File: config.mk
export PLATFORM = ihp-sg13g2
export DESIGN_NAME = i2c_csr_bridge
export DESIGN_NICKNAME = d
export VERILOG_FILES = /design/src/rtl/i2c_csr_bridge_pkg.sv /design/src/rtl/i2c_sync_edge.sv /design/src/rtl/i2c_csr_bridge.sv
export SDC_FILE = /design/constraint.sdc
export NUM_CORES = 1
export LEC_CHECK = 0
export ABC_AREA = 1
export BUFFER_PORTS_ARGS = -buffer_cell sg13g2_buf_2
export CAP_MARGIN = 20
export CORE_MARGIN = 20
export CORE_UTILIZATION = 55
export CTS_CLUSTER_SIZE = 8
export DETAILED_ROUTE_END_ITERATION = 7
export PLACE_DENSITY = 0.78
export REMOVE_ABC_BUFFERS = 1
export SLEW_MARGIN = 20
export SYNTH_ARGS = -nofsm -noshare
export SYNTH_HDL_FRONTEND = slang
export SYNTH_SLANG_ARGS = --single-unit
File: constraint.sdc
create_clock -name clk -period 2.87 [get_ports clk]
set_input_delay 0.287 -clock clk [delete_from_list [all_inputs] [get_ports clk]]
set_output_delay 0.287 -clock clk [all_outputs]
set_load 0.05 [all_outputs]
File: src/rtl/i2c_csr_bridge_pkg.sv
// i2c_csr_bridge_pkg: shared CSR-bus widths and bridge FSM state encoding
package i2c_csr_bridge_pkg;
  localparam int CSR_AW = 5;
  localparam int CSR_DW = 8;
  typedef enum logic [3:0] {
    IDLE, ADDR, ADDR_ACK, REG, REG_ACK, WDATA, WDATA_ACK, RDATA, RDATA_ACK, WAIT
  } i2c_state_t;
endpackage

File: src/rtl/i2c_sync_edge.sv
// i2c_sync_edge: SCL/SDA synchroniser with SCL edge, START and STOP detection
module i2c_sync_edge (
  input  logic clk,
  input  logic rst,
  input  logic i_scl,
  input  logic i_sda,
  output logic o_scl_rise,
  output logic o_scl_fall,
  output logic o_sda,
  output logic o_start,
  output logic o_stop
);
  logic [1:0] r_scl_s, r_sda_s;
  logic r_scl_d, r_sda_d;
  always_ff @(posedge clk) begin
    if (rst) begin
      r_scl_s <= 2'b11;
      r_sda_s <= 2'b11;
      r_scl_d <= 1'b1;
      r_sda_d <= 1'b1;
    end else begin
      r_scl_s <= {r_scl_s[0], i_scl};
      r_sda_s <= {r_sda_s[0], i_sda};
      r_scl_d <= r_scl_s[1];
      r_sda_d <= r_sda_s[1];
    end
  end
  assign o_scl_rise = r_scl_s[1] & ~r_scl_d;
  assign o_scl_fall = ~r_scl_s[1] & r_scl_d;
  assign o_sda      = r_sda_s[1];
  assign o_start    = r_scl_s[1] & r_scl_d & r_sda_d & ~r_sda_s[1];
  assign o_stop     = r_scl_s[1] & r_scl_d & ~r_sda_d & r_sda_s[1];
endmodule

File: src/rtl/i2c_csr_bridge.sv
// i2c_csr_bridge: I2C target that maps a register pointer and data bytes onto a CSR bus
module i2c_csr_bridge
  import i2c_csr_bridge_pkg::*;
#(
  parameter logic [6:0] I2C_ADDR = 7'h4a
) (
  input  logic              clk,
  input  logic              rst,
  input  logic              scl_in,
  input  logic              sda_in,
  output logic              sda_oe,
  output logic [CSR_AW-1:0] csr_a,
  output logic [CSR_DW-1:0] csr_di,
  output logic              csr_we,
  input  logic [CSR_DW-1:0] csr_do
);
  i2c_state_t r_state, w_next;
  logic w_rise, w_fall, w_sda, w_start, w_stop, w_b8, w_match;
  logic [CSR_DW-1:0] r_rx, r_tx, r_di, w_rx_next;
  logic [CSR_AW-1:0] r_ptr;
  logic [3:0] r_cnt;
  logic r_oe, r_we, r_ack, r_ld;
  i2c_sync_edge u_sync (
    .clk        (clk),
    .rst        (rst),
    .i_scl      (scl_in),
    .i_sda      (sda_in),
    .o_scl_rise (w_rise),
    .o_scl_fall (w_fall),
    .o_sda      (w_sda),
    .o_start    (w_start),
    .o_stop     (w_stop)
  );
  assign w_b8      = r_cnt == 4'd8;
  assign w_match   = r_rx[7:1] == I2C_ADDR;
  assign w_rx_next = {r_rx[6:0], w_sda};
  always_comb begin
    w_next = r_state;
    if (w_start) w_next = ADDR;
    else if (w_stop) w_next = IDLE;
    else if (w_fall)
      case (r_state)
        ADDR:      w_next = w_b8 ? (w_match ? ADDR_ACK : WAIT) : ADDR;
        ADDR_ACK:  w_next = r_rx[0] ? RDATA : REG;
        REG:       w_next = w_b8 ? REG_ACK : REG;
        REG_ACK:   w_next = WDATA;
        WDATA:     w_next = w_b8 ? WDATA_ACK : WDATA;
        WDATA_ACK: w_next = WDATA;
        RDATA:     w_next = w_b8 ? RDATA_ACK : RDATA;
        RDATA_ACK: w_next = r_ack ? RDATA : WAIT;
        default:   w_next = r_state;
      endcase
  end
  always_ff @(posedge clk) begin
    if (rst) r_state <= IDLE;
    else r_state <= w_next;
  end
  always_ff @(posedge clk) begin
    if (rst) begin
      r_oe  <= 1'b0;
      r_we  <= 1'b0;
      r_ptr <= '0;
      r_di  <= '0;
      r_rx  <= '0;
      r_tx  <= '0;
      r_cnt <= '0;
      r_ack <= 1'b0;
      r_ld  <= 1'b0;
    end else begin
      r_we <= 1'b0;
      if (w_start || w_stop) begin
        r_cnt <= '0;
        r_oe  <= 1'b0;
        r_ld  <= 1'b0;
      end else if (r_ld) begin
        r_tx <= csr_do;
        r_oe <= ~csr_do[7];
        r_ld <= 1'b0;
      end else if (w_rise) begin
        r_cnt <= (r_state inside {ADDR, REG, WDATA, RDATA}) ? r_cnt + 4'd1 : r_cnt;
        r_rx  <= (r_state inside {ADDR, REG, WDATA}) ? w_rx_next : r_rx;
        r_ack <= (r_state == RDATA_ACK) ? ~w_sda : r_ack;
        if (r_state == WDATA && r_cnt == 4'd7) begin
          r_we <= 1'b1;
          r_di <= w_rx_next;
        end
      end else if (w_fall) begin
        case (r_state)
          ADDR: if (w_b8) begin
            r_cnt <= '0;
            r_oe  <= w_match;
          end
          REG: if (w_b8) begin
            r_cnt <= '0;
            r_oe  <= 1'b1;
            r_ptr <= r_rx[CSR_AW-1:0];
          end
          WDATA: if (w_b8) begin
            r_cnt <= '0;
            r_oe  <= 1'b1;
          end
          ADDR_ACK: begin
            r_tx <= csr_do;
            r_oe <= r_rx[0] & ~csr_do[7];
          end
          REG_ACK: r_oe <= 1'b0;
          WDATA_ACK: begin
            r_oe  <= 1'b0;
            r_ptr <= r_ptr + 1'b1;
          end
          RDATA: if (w_b8) begin
            r_cnt <= '0;
            r_oe  <= 1'b0;
          end else begin
            r_tx <= {r_tx[6:0], 1'b0};
            r_oe <= ~r_tx[6];
          end
          RDATA_ACK: begin
            r_ptr <= r_ptr + 1'b1;
            r_ld  <= r_ack;
          end
          default: ;
        endcase
      end
    end
  end
  assign sda_oe = r_oe;
  assign csr_a  = r_ptr;
  assign csr_di = r_di;
  assign csr_we = r_we;
endmodule

---- Word level (Yosys, flattened, before mapping) ----
Index checks and enable logic that the tools add are counted.
W data, S select, Z words.
word-level totals
  logic and storage cells ................. 115
  output and inout port bits .............. 15
  memory bits (writable) .................. 0
  memories kept ........................... 0
  memory bits (read-only) ................. 0
  bits in latches ......................... 0
  input port bits ......................... 12
  register bits after elaboration ......... 46
operators by class
  bitwise operators ....................... 19
  equal/unequal tests ..................... 17
  add/subtract/negate cells ............... 2
  div/mod/pow operators ................... 0
  multiplexer cells ....................... 31
  magnitude comparators ................... 0
  reduce and logical (&&, ||, !) cells .... 31
  shift-type cells ........................ 0
  multiply operators ...................... 0
operators by type and width
  kind                  count
  $mux W4               9
  $mux W7               4
  $pmux W4 S7           1
  $eq A4 B3 Y1 const B  5
  $reduce_and A5 Y1     3
  $pmux W7 S2           1
  $reduce_and A4 Y1     3
  $not A1 Y1            11
  $mux W1               10
  $pmux W5 S2           1
  $reduce_bool A2 Y1    5
  $reduce_bool A3 Y1    3
  $reduce_bool A9 Y1    1
  $and A1 B1 Y1         8
  $eq A4 B2 Y1 const B  2
  $eq A4 B4 Y1 const B  2
  $reduce_or A2 Y1      4
  $reduce_or A4 Y1      2
  $eq A7 B7 Y1 const B  1
  $reduce_bool A7 Y1    1
  $mux W3               2
  $ne A2 B2 Y1 const B  3
  $ne A3 B3 Y1 const B  2
  $reduce_and A6 Y1     1
  14 further kinds      15

---- Depth between registers and ports, before layout ----
Gate-level depths: netlist of run 1.
  word-level depth ........................ 7
  mapped depth ............................ 10
  mapped depth without buffers ............ 10

---- Modules after synthesis ----
Synthesis of run 1 repeated with hierarchy kept, for this count alone.
unflattened totals
  cells, all modules ...................... 333
  area total of the unflattened synthesis .. 4572.3 µm²
modules (own cells, without submodules)
  module          area each (µm²)  cells an instance  seq. area each (µm²)  times used
  i2c_csr_bridge  4122.3           309                1959.6                1
  i2c_sync_edge   450.0            24                 293.9                 1

---- Least setup slack after synthesis of run 1 ----
No wires, ideal clock.
  path type ............................... reg-to-reg
  start point ............................. reg r_state[0]
  end point ............................... reg r_di[7], in the netlist csr_di[7]
  path slack .............................. 1.800 ns
  period minus slack after synthesis ...... 1.070 ns
  required time ........................... 2.746 ns
  path buffers ............................ 1
  setup time .............................. 0.124 ns
  arrival ................................. 0.946 ns
  cell stages (with the launch flop) ...... 8
  cell sequence ........................... dfrbpq_1 > inv_4 > nor2_2 > nand3_1 > nor3_2 > buf_8 > o21ai_1 > a21oi_1
between the ends
  word-level cells in the longest chain between the ends .. 3
RTL lines
  item                                line                  RTL
  start, declared                     i2c_csr_bridge.sv:17  i2c_state_t r_state, w_next;
  start signal, assigned              i2c_csr_bridge.sv:56  else r_state <= w_next;
  $eq A4 B3 Y1                        i2c_csr_bridge.sv:83  if (r_state == WDATA && r_cnt == 4'd7) begin
  $logic_and A1 B1 Y1                 i2c_csr_bridge.sv:83
  $reduce_and A4 Y1 (no source line)  --
  end signal, assigned                i2c_csr_bridge.sv:85  r_di <= w_rx_next;
  end, declared                       i2c_csr_bridge.sv:19  logic [CSR_DW-1:0] r_rx, r_tx, r_di, w_rx_next;
Every way passes these cells.
A chain may end at the register's enable or synchronous reset.

---- Worst setup path after layout of run 1 ----
  start point ............................. reg r_cnt[0]
  end point ............................... reg r_di[7], in the netlist csr_di[7]
between the ends
  word-level cells in the longest chain between the ends .. 3
RTL lines
  item                                line                  RTL
  start, declared                     i2c_csr_bridge.sv:21  logic [3:0] r_cnt;
  start signal, assigned              i2c_csr_bridge.sv:80  r_cnt <= (r_state inside {ADDR, REG, WDATA, RDATA}) ? r_cnt + 4'd1 : r_cnt;
  $eq A4 B3 Y1                        i2c_csr_bridge.sv:83
  $logic_and A1 B1 Y1                 i2c_csr_bridge.sv:83
  $reduce_and A4 Y1 (no source line)  --
Every way passes these cells.

==> results by group, run 1 <==
Status
  – Status: complete, no violations

Route
  – First-iteration detailed-routing DRC count: 58
  – Routed WL: 7.31 mm
  – Vias per inst: 5.29
  – # DRC: 0
  – Routed vias: 2123
  – Pre-antenna DRT Iters: 4
  – Antenna-violating nets left: 0
  – Wire per inst: 18.2 µm

Clock network
  – TritonCTS buffer count: 9
  – Htree depth: 3
  – Clk slew on worst S/H paths: 50 ps
  – Post-CTS setup buffers: 0
  – Hold buffer count at cts: 0
  – TritonCTS clock tree: built
  – Clock latency on the worst-skew pair: 230 ps
  – Clk sink count: 46
  – Post-CTS sizing: 0
  – Max clock buf depth: 2
  – CTS root buf: buf_4

Timing
  – Final Max Tran Viols: 0
  – Minimum clock period: 1390 ps
  – Peak Freq: 718 MHz
  – Unrepaired setup endpoints after global routing: no
  – Final Setup Violations: 0
  – Final Hold Fails: 0
  – Rel. slew slack: 92.3%
  – Final worst path period share: 48.5%
  – Setup TNS: 0 ps
  – Worst slew pin tran: 194 ps
  – Fin Clk Skew: 5.25 ps
  – Max-fanout violation count: 0

Floorplan
  – Core ar.: 7760 µm²
  – IO Pins: 27
  – Die width: 130 µm
  – Starting Density: 57.2%
  – Site Rows: 23
  – Die height: 130 µm
  – TAP cells: 0
  – Die area: 16900 µm²

Yosys
  – Ranking of synthesized cells by area: dfrbpq_1 51%, nand2_1 9.3%, a21oi_1 7.8%
  – Cell variety after synth: 21
  – Leading area contributor after synthesis: dfrbpq_1
  – Top-area cell type share of the netlist area: 50.8%
  – Cell Area, Synth: 4440 µm²
  – Count leader, synth: nand2_1
  – Post-Syn Instances: 316
  – Synthesized flop and latch total: 46
  – Seq/Total Area, Yosys: 50.8%
  – Main synth FF type: dfrbpq_1
  – Post-Syn Area per Cell: 14.0 µm²
  – Post-synth top cells: 57 x nand2_1, 46 x dfrbpq_1, 38 x a21oi_1
  – YS warnings: 1

Power and ir drop
  – Pwr Density: 227 nW/µm²
  – Sw frac: 14.8%
  – Max IR drop VDD: 4850 µV
  – Sequential fraction of design power: 74.2%
  – P_int: 0.996 mW
  – Part of the power in the clock network: 21.8%
  – Combinational Power Share: 4.1%
  – Pleak: 179 nW
  – P_sw: 0.173 mW

Finish
  – Fin area: 5140 µm²
  – Layout cell share with drive strength beyond 1: 10.7%
  – Final #Nets: 413
  – Layout area overhead: 15.8%
  – Diodes inserted: 0

Setup path
  – Critical Path RT: 2970 ps
  – Startpoint Class: flip-flop
  – Arr. time, crit path: 1500 ps
  – Setup crit end kind: flip-flop
  – Critical path class: reg2reg
  – R2R setup slack: 1480 ps
  – Crit-path max FO: 8
  – Worst R2R Path Depth: 8

Place
  – Post-place instance area: 5000 µm²
  – I/O Buffers: 26
  – GPL Wtd Cong: 0.495
  – DP HPWL: 5.79 mm

GRT
  – GR Util All Layers: 6.30%
  – GR Util Metal4: 0%
  – Initial antenna violation count: 0
  – Pin count of the biggest net entering global routing: 9
  – Vias in the first global route: 2171
  – First-pass GRT wire length: 12.3 mm
  – Metal2 usage: 16.1%
  – Total gr overflow: 0
  – GR Layer Usage Metal3: 9.88%
  – GR peak layer: Metal2

Job
  – Max cap viols: 0

Hold path
  – Hold Path Class: in2reg
  – Hold path cells: 2
## worst paths after layout
check                         start                 to
hold / removal                  rst           csr_a[1]
setup / recovery           r_cnt[0]          csr_di[7]
hold reg to reg   u_sync.r_scl_s[0]  u_sync.r_scl_s[1]
setup reg to reg           r_cnt[0]          csr_di[7]
## state kept, by name, indices dropped and copies added, names as in the netlist
register	flops
r_tx	7
csr_we	1
r_ld	1
u_sync.r_scl_d	1
u_sync.r_sda_d	1
r_ack	1
csr_di	8
r_rx	8
u_sync.r_sda_s	2
csr_a	5
r_state	4
r_cnt	4
sda_oe	1
u_sync.r_scl_s	2
## layout by cell type (no fill, tap or decap)
cell type   n
nand2_1    57
dfrbpq_1   46
tiehi      46
inv_1      38
a21oi_1    38
nor2_1     37
o21ai_1    33
buf_2      26
nor2b_1    14
nand3_1    14
nor3_1     11
buf_1      11
buf_4       9
nand2b_1    7
nand2_2     4
nand4_1     3
inv_4       2
nor4_1      2
nor2_2      1
nor3_2      1
and2_1      1
## stage by stage
step           power (mW)  worst slack [ps]  hold slack [ps]  util (%)  instances
2_1_floorplan       0.910              1710              253         -        353
3_3_place_gp        0.923              1510              254      64.4        390
3_5_place_dp        0.924              1450              259      64.4        390
4_1_cts              1.18              1470              191      66.2        401
5_1_grt              1.21              1300              192      66.2        401
6_report             1.17              1480              203      66.2        401
## worst max-delay path: stages, from the launching register on
cell	delay (ps)
dfrbpq_1	220
nand2_1	80
nor2b_1	130
nand2_1	140
nor3_2	170
buf_1	190
buf_1	190
o21ai_1	80
a21oi_1	70
## routing by layer
| layer | wire (µm) | up-vias |
|---|---|---|
| Metal5 | 0 | - |
| Metal4 | 330 | 0 |
| Metal3 | 3150 | 57 |
| Metal2 | 3830 | 883 |
| Metal1 | - | 1183 |
## power by group through the flow
stage                     clock [mW]  sequential [mW]  combinational [mW]
after CTS                      0.265            0.867              0.0463
after floorplan                    0            0.878              0.0316
after global placement             0            0.878              0.0453
after global routing           0.287            0.866              0.0540
final                          0.254            0.867              0.0474
after detailed placement           0            0.878              0.0461
## final cells by class
class / instances / area (µm²)
clock inverter: 2 / 10.9
tie: 46 / 334
clock buffer: 9 / 131
inverter: 38 / 218
fill: 430 / 2620
sequential: 46 / 2250
timing repair buffer: 37 / 316
multi-input combinational: 223 / 1880
## cell families (layout without fill, tap and decap cells)
family | Yosys count | after routing | synth area share (%)
compound gates | 71 | 71 | 14.5
other cells | 1 | 46 | 0.164
flops | 46 | 46 | 50.8
buf+inv | 46 | 86 | 6.75
simple gates | 152 | 152 | 27.8
(Power assumes the default switching activity.)
==> run 2, diff against run 1 <==
==> constraint.sdc (replaced) <==
create_clock -name clk -period 1.35 [get_ports clk]
set_input_delay 0.135 -clock clk [delete_from_list [all_inputs] [get_ports clk]]
set_output_delay 0.135 -clock clk [all_outputs]
set_load 0.05 [all_outputs]
==> results by group, run 2 (same netlist as run 1, synthesis figures left out) <==
Status
  – Status: complete, no violations

Clock network
  – Clk slew on worst S/H paths: 50 ps (about the same)
  – CTS root buf: buf_4
  – Htree depth: 3 (unchanged)
  – Clock latency on the worst-skew pair: 230 ps (about the same)
  – Clk sink count: 46 (unchanged)
  – TritonCTS buffer count: 9 (unchanged)
  – Hold buffer count at cts: 0 (unchanged)
  – TritonCTS clock tree: built
  – Max clock buf depth: 2 (unchanged)

Timing
  – Hold WS: 54.9 ps (-148 ps)
  – Max-fanout violation count: 0 (unchanged)
  – Rel. slew slack: 90.4% (-1.9 points)
  – Worst slew pin tran: 240 ps (+46.6 ps)
  – Setup TNS: 0 ps (unchanged)
  – Final worst path period share: 93.9% (+45 points)
  – Final Setup Violations: 0 (unchanged)
  – Final Max Tran Viols: 0 (unchanged)
  – Final Hold Fails: 0 (unchanged)
  – Peak Freq: 789 MHz (+9.9%)
  – Minimum clock period: 1270 ps (-125 ps)
  – Fin Clk Skew: 7.86 ps (+2.60 ps)

GRT
  – First-pass GRT wire length: 12.6 mm (+2.5%)
  – Vias in the first global route: 2185 (+0.64%)
  – GR Util All Layers: 6.42% (+0.12 points)
  – Total gr overflow: 0 (unchanged)
  – Pin count of the biggest net entering global routing: 9 (unchanged)
  – Initial antenna violation count: 0 (unchanged)

Floorplan
  – Core ar.: 7760 µm² (unchanged)
  – IO Pins: 27 (unchanged)
  – Starting Density: 57.2% (unchanged)
  – Die width: 130 µm (unchanged)
  – TAP cells: 0 (unchanged)
  – Site Rows: 23 (unchanged)
  – Die area: 16900 µm² (unchanged)
  – Die height: 130 µm (unchanged)

Finish
  – Layout cell share with drive strength beyond 1: 11.7% (+0.96 points)
  – Layout area overhead: 18.5%
  – Most frequent cells in the layout: 56 x nand2_1, 46 x tiehi, 45 x dfrbpq_1
  – Leading cell type in the layout, fill and taps excluded: nand2_1
  – Final #Nets: 423 (+2.4%)
  – Diodes inserted: 0 (unchanged)

Setup path
  – Reg-to-Reg Start: r_cnt[0]
  – Startpoint Class: flip-flop
  – Setup crit end kind: flip-flop
  – Crit-path max FO: 5 (-3)
  – Worst R2R Path Depth: 8 (unchanged)
  – RR Endpoint: r_cnt[2]
  – R2R setup slack: 80 ps (-1390 ps)
  – CP endpoint: r_cnt[2]
  – Critical path class: reg2reg
  – Arr. time, crit path: 1370 ps (-130 ps)
  – Largest stage delay on the critical path: 210 ps (about the same)
  – Worst path cell trace: nor2_1, nand2_1, buf_1, o21ai_1, nand2_1, inv_1, a21oi_1, nor2_1
  – Critical Path RT: 1450 ps (-1520 ps)
  – Slowest CP cell: dfrbpq_1
  – CP startpoint: r_cnt[0]

Route
  – Wire per inst: 18.4 µm (+0.64%)
  – Vias per inst: 5.25 (-0.92%)
  – # DRC: 0 (unchanged)
  – First-iteration detailed-routing DRC count: 95 (+64%)
  – Routed WL: 7.54 mm (+3.1%)
  – Routed vias: 2156 (+1.6%)
  – Pre-antenna DRT Iters: 4 (unchanged)
  – Antenna-violating nets left: 0 (unchanged)

Place
  – DP HPWL: 5.98 mm (+3.3%)
  – I/O Buffers: 26 (unchanged)
  – GPL Wtd Cong: 0.492 (-0.47%)

Hold path
  – Hold Path Class: in2reg

Power and ir drop
  – Pleak: 175 nW (-2.4%)
  – Pwr Density: 474 nW/µm² (+110%)
  – Max IR drop VDD: 6220 µV (+28%)

Job
  – Max cap viols: 0 (unchanged)
==> run 2: changes by cell type in the layout (fill, tap and decap cells not counted) <==
cell and delta:
buf_1 +7, buf_8 +2, buf_4 +1, dfrbpq_1 -1, dfrbpq_2 +1, nand2_1 -1, nand2_2 +1
==> run 2: timing repair <==
| action | in CTS | in global routing |
|---|---|---|
| setup buffers | 0 | 1 |
| gates resized for setup | 0 | 2 |
| endpoints found under the setup margin | 0 | 10 |
==> run 2: worst min path at each step <==
stage	start	end	slack, ps	cells past startpoint
finish	rst	csr_a[3]	50	2
floorplan	rst	csr_a[1]	190	1
detailed placement	u_sync.r_scl_s[0]	u_sync.r_scl_s[1]	250	1
global placement	u_sync.r_sda_s[0]	u_sync.r_sda_s[1]	250	1
global route	rst	csr_a[3]	40	2
CTS	rst	csr_a[3]	60	2
==> run 2: power breakdown <==
group          switching, mW  internal [mW]
Clock                  0.298          0.250
Sequential           0.00706           1.84
Combinational         0.0702         0.0335
Total                  0.375           2.12
==> run 2: critical path, delay by kind of cell, from the launching register on <==
kind,cells,cell delay (ps)
compound gates,2,230
buf+inv,2,250
flops,1,210
simple gates,4,460
==> run 2: final cells by class <==
type,instances,area [µm²]
multi-input combinational,223,1880
clock inverter,2,10.9
clock buffer,9,131
timing repair buffer,47,428
fill,424,2500
sequential,46,2260
tie,46,334
inverter,38,218
==> run 2: metal layers <==
layer   track usage [%]  wire, µm
Metal4                0       265
Metal3             9.82      3180
Metal5                0         0
Metal2             16.7      4100
==> run 2: metrics by stage <==
stage | total power, mW | cells | setup slack (ps) | instance area, µm² | utilization, %
2_1_floorplan | 1.93 | 353 | 189 | 4680 | -
3_5_place_dp | 1.97 | 399 | 94.8 | 5090 | 65.5
6_report | 2.49 | 411 | 82.2 | 5260 | 67.7
3_3_place_gp | 1.97 | 399 | 157 | 5090 | 65.5
5_1_grt | 2.57 | 411 | -27.7 | 5260 | 67.7
4_1_cts | 2.51 | 410 | 72.6 | 5230 | 67.4
==> run 3, diff against run 2 <==
--- a/config.mk
+++ b/config.mk
@@ -9,10 +9,10 @@
 export BUFFER_PORTS_ARGS = -buffer_cell sg13g2_buf_2
 export CAP_MARGIN = 20
 export CORE_MARGIN = 20
-export CORE_UTILIZATION = 55
+export CORE_UTILIZATION = 58
 export CTS_CLUSTER_SIZE = 8
 export DETAILED_ROUTE_END_ITERATION = 7
-export PLACE_DENSITY = 0.78
+export PLACE_DENSITY = 0.82
 export REMOVE_ABC_BUFFERS = 1
 export SLEW_MARGIN = 20
 export SYNTH_ARGS = -nofsm -noshare
==> results by group, run 3 (same netlist as run 1, synthesis figures left out) <==
GRT
  – Initial antenna violation count: 0 (unchanged)
  – First-pass GRT wire length: 12.6 mm (+0.29%)
  – Pin count of the biggest net entering global routing: 9 (unchanged)
  – Vias in the first global route: 2248 (+2.9%)
  – Total gr overflow: 0 (unchanged)
  – GR Util All Layers: 6.86% (+0.44 points)

Clock network
  – Hold buffer count at cts: 0 (unchanged)
  – CTS root buf: buf_4
  – Clock latency on the worst-skew pair: 230 ps (about the same)
  – Clk slew on worst S/H paths: 50 ps (about the same)
  – Htree depth: 3 (unchanged)
  – Max clock buf depth: 2 (unchanged)
  – Clk sink count: 46 (unchanged)
  – TritonCTS clock tree: built
  – TritonCTS buffer count: 9 (unchanged)

Setup path
  – R2R setup slack: 50 ps (-30 ps)
  – Worst path cell trace: inv_4, nor2_2, nand3_1, nor3_2, buf_8, buf_1, o21ai_1, a21oi_1
  – Critical path class: reg2reg
  – Worst R2R Path Depth: 8 (unchanged)
  – RR Endpoint: csr_di[2]
  – Critical Path RT: 1450 ps (about the same)
  – Crit path max-delay family: simple AND/OR/NAND/NOR gates
  – Slowest CP cell: dfrbpq_1
  – CP bufs+invs: 3 (+1)
  – Reg-to-Reg Start: r_state[0]
  – Crit-path max FO: 7 (+2)
  – Arr. time, crit path: 1400 ps (+30 ps)
  – Largest stage delay on the critical path: 250 ps (+40 ps)
  – Setup crit end kind: flip-flop
  – Startpoint Class: flip-flop

Timing
  – Final Hold Fails: 0 (unchanged)
  – Final Setup Violations: 0 (unchanged)
  – Final worst path period share: 96.0% (+2.1 points)
  – Worst slew pin tran: 194 ps (-46.4 ps)
  – Final Max Tran Viols: 0 (unchanged)
  – Final WS setup: 54.0 ps (-28.2 ps)
  – Minimum clock period: 1300 ps (+28.2 ps)
  – Max-fanout violation count: 0 (unchanged)
  – Peak Freq: 772 MHz (-2.2%)
  – Unrepaired setup endpoints after global routing: yes
  – Rel. slew slack: 92.3% (+1.9 points)
  – Fin Clk Skew: 9.52 ps (+1.66 ps)

Route
  – Routed WL: 7.61 mm (+0.84%)
  – Antenna-violating nets left: 0 (unchanged)
  – Routed vias: 2201 (+2.1%)
  – Wire per inst: 18.6 µm (+1.6%)
  – Pre-antenna DRT Iters: 4 (unchanged)
  – Vias per inst: 5.39 (+2.8%)
  – First-iteration detailed-routing DRC count: 101 (+6.3%)
  – # DRC: 0 (unchanged)

Finish
  – Most frequent cells in the layout: 55 x nand2_1, 46 x tiehi, 44 x dfrbpq_1
  – Fill cell count: 383 (-9.7%)
  – Layout area overhead: 18.2%
  – Multi-input logic area: 1890 µm² (+0.39%)
  – Final #Nets: 420 (-0.71%)
  – Leading cell type in the layout, fill and taps excluded: nand2_1
  – Layout cell share with drive strength beyond 1: 12.7% (+1.1 points)
  – Diodes inserted: 0 (unchanged)
  – Reg area: 2260 µm² (about the same)

Hold path
  – Worst hold path endpoint: csr_a[1]
  – Hold Path Class: in2reg
  – Hold Crit Start: rst
  – Hold path cells: 2 (unchanged)

Floorplan
  – Die area: 16200 µm² (-3.6%)
  – IO Pins: 27 (unchanged)
  – TAP cells: 0 (unchanged)
  – Die width: 127 µm (-1.8%)
  – Core ar.: 7220 µm² (-6.9%)
  – Site Rows: 22 (-4.3%)
  – Starting Density: 61.4% (+4.3 points)
  – Die height: 127 µm (-1.8%)

Place
  – DP HPWL: 6.03 mm (+0.98%)
  – I/O Buffers: 26 (unchanged)
  – GPL Wtd Cong: 0.482 (-2.0%)
  – Dpl ws: 31.2 ps (-63.6 ps)

Power and ir drop
  – Final Power: 2.49 mW (-0.21%)
  – Pwr Density: 474 nW/µm² (about the same)
  – Max IR drop VDD: 5420 µV (-13%)
  – Pleak: 140 nW (-20%)

Status
  – Status: complete, no violations

Job
  – Max cap viols: 0 (unchanged)
-- run 3: cell count changes in the layout (fill, tap and decap cells not counted) --
cell and delta:
dfrbpq_1 -1, buf_2 +1, nor2_1 -1, nor2_2 +1
nand2_1 -1, dfrbpq_2 +1, buf_1 -4, nand2_2 +1
-- run 3: layout make-up --
class	instances	area share, %
Inverter	38	4.15
Tie cell	46	6.36
Sequential cell	46	43.0
Clock inverter	2	0.207
Clock buffer	9	2.49
Multi-Input combinational cell	223	36.0
Timing Repair Buffer	44	7.78
-- run 3: worst max-delay path by stage --
stage                    start         to  slack, ps  cells past startpoint
floorplan           r_state[0]   csr_a[4]        190                     10
global placement    r_state[3]    r_tx[5]        100                     10
detailed placement  r_state[0]  csr_di[2]         30                      7
CTS                 r_state[0]  csr_di[2]          4                      7
global route        r_state[0]  csr_di[2]        -30                      8
finish              r_state[0]  csr_di[2]         50                      8
-- run 3: metal layers --
metal | wire length, µm | global-route usage (%) | vias up | part of all wire, %
Metal4 | 327 | 0.0589 | 7 | 4.3
Metal1 | - | - | 1192 | -
Metal2 | 3940 | 17.5 | 935 | 52
Metal3 | 3250 | 10.3 | 67 | 43
Metal5 | 91 | 0.383 | - | 1.2
-- run 3: power by group --
group	internal, mW	switching, mW
combinational	0.0329	0.0706
clock	0.249	0.292
sequential	1.84	0.00710
total	2.12	0.370
-- run 3: timing repair --
item	CTS	global route
gates resized for setup	0	5
setup endpoints to repair	0	17
setup buffers	0	2
-- run 3: per-stage QoR --
step / instance area (µm²) / std cells / setup TNS, ps / hold WS [ps] / utilization (%)
2_1_floorplan: 4680 / 353 / 0 / 194 / -
3_3_place_gp: 5060 / 395 / 0 / 257 / 70.0
3_5_place_dp: 5060 / 395 / 0 / 256 / 70.0
4_1_cts: 5200 / 406 / 0 / 55.8 / 72.0
5_1_grt: 5250 / 408 / -31.0 / 42.4 / 72.6
6_report: 5250 / 408 / 0 / 57.1 / 72.6
